**src/rtl/reg_list_sequencer_pkg.sv**
```systemverilog
// Shared types and constants for the register-list block transfer sequencer.
// Holds the state encoding, the default address step and a popcount helper.
package reg_list_sequencer_pkg;

    typedef enum logic [1:0] {
        ST_IDLE = 2'd0,
        ST_CALC = 2'd1,
        ST_XFER = 2'd2,
        ST_FIN  = 2'd3
    } seq_state_t;

    localparam int unsigned ADDR_STEP_DEFAULT = 4;

    function automatic logic [4:0] popcount16(input logic [15:0] v);
        logic [4:0] c;
        c = '0;
        for (int i = 0; i < 16; i++) begin
            c = c + {4'd0, v[i]};
        end
        return c;
    endfunction

endpackage

```
**src/rtl/reg_list_sequencer_lowest_set_bit_16.sv**
```systemverilog
// 16-bit priority encoder: index of the lowest set bit, plus a valid flag.
module lowest_set_bit_16 (
    input  logic [15:0] i_vec,
    output logic [3:0]  o_idx,
    output logic        o_valid
);

    always_comb begin
        o_idx   = 4'd0;
        o_valid = |i_vec;
        // Scan downwards so the lowest set bit is the last one written.
        for (int i = 15; i >= 0; i--) begin
            if (i_vec[i]) begin
                o_idx = 4'(i);
            end
        end
    end

endmodule

```
**src/rtl/reg_list_sequencer.sv**
```systemverilog
// Walks a 16-bit register list, issuing one memory request per selected
// register in ascending index order, ascending or descending from a base.
module reg_list_sequencer
    import reg_list_sequencer_pkg::*;
#(
    parameter int unsigned ADDR_STEP = ADDR_STEP_DEFAULT
) (
    input  logic        i_clk,
    input  logic        i_rst_n,
    input  logic        i_start,
    input  logic [15:0] i_reg_list,
    input  logic [31:0] i_base,
    input  logic        i_up,
    input  logic        i_load,
    input  logic        i_mem_ready,
    input  logic        i_abort,
    output logic        o_busy,
    output logic        o_done,
    output logic        o_mem_req,
    output logic        o_mem_write,
    output logic [31:0] o_mem_addr,
    output logic [3:0]  o_rf_a,
    output logic [3:0]  o_rf_c,
    output logic        o_rf_we,
    output logic [31:0] o_wb_addr,
    output logic [4:0]  o_count
);

    localparam logic [31:0] STEP = 32'(ADDR_STEP);

    seq_state_t  r_state;
    logic [15:0] r_pending;
    logic [4:0]  r_n;
    logic [4:0]  r_count;
    logic [31:0] r_addr;
    logic [31:0] r_wb_addr;
    logic        r_load;

    logic [3:0]  w_idx;
    logic        w_valid;
    logic [4:0]  w_n;
    logic [31:0] w_span;
    logic        w_xfer;
    logic [15:0] w_pending_next;

    lowest_set_bit_16 u_lsb (
        .i_vec   (r_pending),
        .o_idx   (w_idx),
        .o_valid (w_valid)
    );

    assign w_n            = popcount16(i_reg_list);
    assign w_span         = STEP * {27'd0, w_n};
    assign w_xfer         = (r_state == ST_XFER);
    assign w_pending_next = r_pending & ~(16'd1 << w_idx);

    // Block geometry is captured at the START edge so WB_ADDR is already valid in CALC.
    always_ff @(posedge i_clk or negedge i_rst_n) begin
        if (!i_rst_n) begin
            r_state   <= ST_IDLE;
            r_pending <= '0;
            r_n       <= '0;
            r_count   <= '0;
            r_addr    <= '0;
            r_wb_addr <= '0;
            r_load    <= 1'b0;
        end else begin
            case (r_state)
                ST_IDLE: begin
                    if (i_start) begin
                        r_state   <= ST_CALC;
                        r_pending <= i_reg_list;
                        r_n       <= w_n;
                        r_count   <= '0;
                        r_load    <= i_load;
                        r_wb_addr <= i_up ? (i_base + w_span) : (i_base - w_span);
                        r_addr    <= i_up ? i_base : (i_base - w_span);
                    end
                end
                ST_CALC: begin
                    if (i_abort) begin
                        r_state <= ST_IDLE;
                    end else if (r_n == 5'd0) begin
                        r_state <= ST_FIN;
                    end else begin
                        r_state <= ST_XFER;
                    end
                end
                ST_XFER: begin
                    if (i_abort) begin
                        r_state <= ST_IDLE;
                    end else if (w_valid && i_mem_ready) begin
                        r_count   <= r_count + 5'd1;
                        r_addr    <= r_addr + STEP;
                        r_pending <= w_pending_next;
                        if (w_pending_next == 16'd0) begin
                            r_state <= ST_FIN;
                        end
                    end
                end
                ST_FIN: begin
                    r_state <= ST_IDLE;
                end
                default: begin
                    r_state <= ST_IDLE;
                end
            endcase
        end
    end

    assign o_busy      = (r_state == ST_CALC) || w_xfer;
    assign o_done      = (r_state == ST_FIN);
    assign o_mem_req   = w_xfer;
    assign o_mem_write = w_xfer & ~r_load;
    assign o_rf_we     = r_load & w_xfer & i_mem_ready & ~i_abort;
    assign o_mem_addr  = r_addr;
    assign o_rf_a      = w_idx;
    assign o_rf_c      = w_idx;
    assign o_wb_addr   = r_wb_addr;
    assign o_count     = r_count;

endmodule

```
**config.mk**
```make
export PLATFORM = ihp-sg13g2
export DESIGN_NAME = reg_list_sequencer
export DESIGN_NICKNAME = d
export VERILOG_FILES = /design/src/rtl/reg_list_sequencer_pkg.sv /design/src/rtl/reg_list_sequencer_lowest_set_bit_16.sv /design/src/rtl/reg_list_sequencer.sv
export SDC_FILE = /design/constraint.sdc
export NUM_CORES = 1
export LEC_CHECK = 0
export BUFFER_PORTS_ARGS = -buffer_cell sg13g2_buf_4
export CORE_UTILIZATION = 45
export DETAILED_ROUTE_END_ITERATION = 8
export GPL_TIMING_DRIVEN = 0
export PLACE_DENSITY_LB_ADDON = 0.05
export SETUP_SLACK_MARGIN = 0.2
export SLEW_MARGIN = 20
export SYNTH_ARGS = -nofsm -noshare
export SYNTH_HDL_FRONTEND = slang
export SYNTH_SLANG_ARGS = --single-unit
```
**constraint.sdc**
```tcl
create_clock -name i_clk -period 8.1 [get_ports i_clk]
set_input_delay 2.025 -clock i_clk [delete_from_list [all_inputs] [get_ports i_clk]]
set_output_delay 2.025 -clock i_clk [all_outputs]
set_load 0.02 [all_outputs]
```
==> impl_metrics.ini <==
[route]
metal3_length_um = 19000
drt_first_pass_iters = 5
drt_wl_total_um = 37400
num_vias = 8146
ant_nets = 0
drt_iter0_drc = 432
drt-wirelength-per-cell_um = 30.7
drc = 0
drt-vias-per-instance = 6.68
drt-metal2-wl_um = 17200
metal4_length_um = 1310

[critical_path]
cp-startpoint = i_reg_list[9]
path_buf_inv = 5
regToRegSetupSlack_ps = 5550
worst-path-max-fanout = 8
endpoint_kind = register
critPathRequiredTime_ps = 8270
r2r.worst_path.cells = 15
reg2reg_from = o_mem_addr[2]$_DFFE_PN0P_
slowest_stage = a221oi_1
crit_arrival_ps = 5530
path_cells = buf_4, xnor2_1, xnor2_1, a21o_1, a221oi_1, nor4_2, mux2_2, nor4_2, nand3_1, a221oi_1, o21ai_1, nor2_2, buf_8, buf_1, buf_8, buf_1, a21oi_1, nor3_1, o21ai_1
crit_path_max_incr_delay_ps = 320
path_delay_family = compound AO/OA/AOI/OAI gates
critPathKind = in2reg
cp-start-kind = input port
rr_endpoint = o_mem_addr[29]$_DFFE_PN0P_

[die]
die_width_um = 211
row_count = 46
design.core.area_mm2 = 0.0305
die-area_mm2 = 0.0445
num_io_pins = 137
die_y_um = 211
start_util_pct = 45.7
nWellTaps = 0

[yosys]
synth_nets = 1095
netlist.area_leader.share_pct = 32.7
syn_area_per_cell_um2 = 13.4
synth_comb_area_leader = simple AND/OR/NAND/NOR gates
yosys-top-cells-count = nand2_1, o21ai_1, dfrbpq_1
yosysWarnings = 1
synthXorXnorAreaFrac_pct = 7.30
netlist_instances = 1040
ys_seq_area_share_pct = 32.7
synth_compound_area_share_pct = 19.3
synth_simple_gate_area_share_pct = 28.5
synth.cell_area_mm2 = 0.0139
yosys.area.top_type = dfrbpq_1
synth.most_common_cell = nand2_1
synth-seq-cells = 93
synthMuxAreaShare_pct = 3.27
synth_cell_type_count = 39
synth_ff_type = dfrbpq_1
synth_area_leaders = dfrbpq_1, o21ai_1, xnor2_1

[grt]
grt_pass1_wl_um = 56200
antenna_found_initial = 0
grt_pass1_vias = 8292
track_usage_pct = 11.1
overflow = 0
grt_max_degree = 17

[cts]
clk_transition_reported_paths_ps = 30
insertion_delay_ps = 300
post-cts-setup-buffer-count = 0
cts_sinks = 93
cts_tree = built
cts_hold_buf = 0
ctsLongestPathBuffers = 2
cts_htree_levels = 4
cts_inserted_buffers = 17
cts_resized = 0
cts-root-buf = buf_8

[timing]
grt_setup_unrepaired = false
final.min_clock_period_ps = 5360
fin_tns_setup_ps = 0
relSlewSlack_pct = 78.2
hold_viol = 0
max_slew.worst_pin.slew_ps = 546
drv_fanout = 1
clock_skew_ps = 5.67
setup_violations = 0
period_share_pct = 66.2
fmax_ghz = 0.187
drv_slew = 0

[worst_hold_path]
holdCritStartpoint = r_n[1]$_DFFE_PN0P_
hold_path.class = reg2reg
hold_path_end = r_n[1]$_DFFE_PN0P_
min_path_cells = 2

[place]
placed_area_mm2 = 0.0159
hpwl_um = 30200
dp.cells = 1200
io_buffers = 111
globalplace.congestion = 0.523

[power_and_ir_drop]
static-leakage-power_nw = 962
ir_drop_mv = 3.16
powerDensity_mw_per_mm2 = 154

[finish]
fin_util_pct = 54.7
layout.cells.non_filler = 1220
area_growth_syn_to_layout_pct = 19.6
nFillCells = 1770
final_nets = 1274
final_area_mm2 = 0.0166
n_antenna_cell = 0
drive_above_1_share_pct = 14.3

[flow_run]
cap_violations = 0

[status]
status = finished, violations left
violations = fanout limit
## state kept, by name, summed over array words and instances, names as in the netlist
register    cells
r_state         2
o_count         5
r_n             5
r_load          1
r_pending      16
o_mem_addr     32
o_wb_addr      32
## worst register-to-register path: stages, from the launching register on
cell and delay [ps]:
dfrbpq_1 220, buf_1 160, nand3_1 160, nor2_1 100, nand2_1 220, nor4_1 270
nand3_1 200, nor2_1 150, nand3_1 140, nor2_1 100, nand2_1 130, nor3_1 180
nand3_1 170, o21ai_1 120, o21ai_1 70, nand2_1 50
## layer usage
layer   vias up  part of all wire [%]  GRT usage, %
Metal1     4052                     -             -
Metal2     3894                    46          24.6
Metal3      198                    51          19.9
Metal4        2                   3.5         0.209
Metal5        -                0.0053             0
## power breakdown
part	switching [mW]	internal, mW	total (mW)
Combinational	0.625	0.474	1.10
Sequential	0.111	0.905	1.02
Clock	0.154	0.297	0.451
Total	0.890	1.68	2.57
## how the worst max path moves through the flow
| stage | to | cells after the start |
|---|---|---|
| 4_1_cts | o_mem_addr[9]$_DFFE_PN0P_ | 19 |
| 3_5_place_dp | o_mem_addr[22]$_DFFE_PN0P_ | 19 |
| 2_1_floorplan | o_wb_addr[31]$_DFFE_PN0P_ | 16 |
| 6_report | o_mem_addr[22]$_DFFE_PN0P_ | 19 |
| 3_3_place_gp | o_mem_addr[11]$_DFFE_PN0P_ | 14 |
| 5_1_grt | o_mem_addr[9]$_DFFE_PN0P_ | 19 |
## cells by family (layout without fill, tap and decap cells)
| logic type | Yosys count | count (layout) |
|---|---|---|
| multiplexers | 25 | 25 |
| AND/OR/NAND/NOR | 429 | 429 |
| AO/OA/AOI/OAI | 260 | 260 |
| buffers and inverters | 163 | 343 |
| XOR/XNOR | 70 | 70 |
| flip-flops | 93 | 93 |
## area by class of cell
cell class,instances,area (um2),area share (%)
Multi-Input combinational cell,784,8110,48.7
Clock inverter,3,16.3,0.0981
Inverter,62,337,2.03
Sequential cell,93,4560,27.4
Buffer,101,909,5.46
Clock buffer,17,749,4.50
Timing Repair Buffer,160,1970,11.8
## per-stage QoR
| step | hold slack, ps | total power [mW] | worst slack, ps |
|---|---|---|---|
| finish | 287 | 2.57 | 2740 |
| global placement | 274 | 2.08 | 2900 |
| global route | 291 | 2.70 | 2530 |
| floorplan | 262 | 1.65 | 3600 |
| detailed placement | 278 | 2.11 | 2530 |
| CTS | 287 | 2.57 | 2840 |
## layout by cell type (no fill, tap or decap), types with 31 or more instances in the layout
cell	Yosys	final
nor2_1	69	69
nand3_1	47	47
and2_1	31	31
a21oi_1	66	66
nor3_1	31	31
a22oi_1	33	33
buf_4	11	122
buf_1	77	126
nand2_1	104	104
a21o_1	32	32
dfrbpq_1	93	93
o21ai_1	102	102
inv_1	62	65
xnor2_1	53	53
No activity file was read; power rests on OpenSTA's default activity.
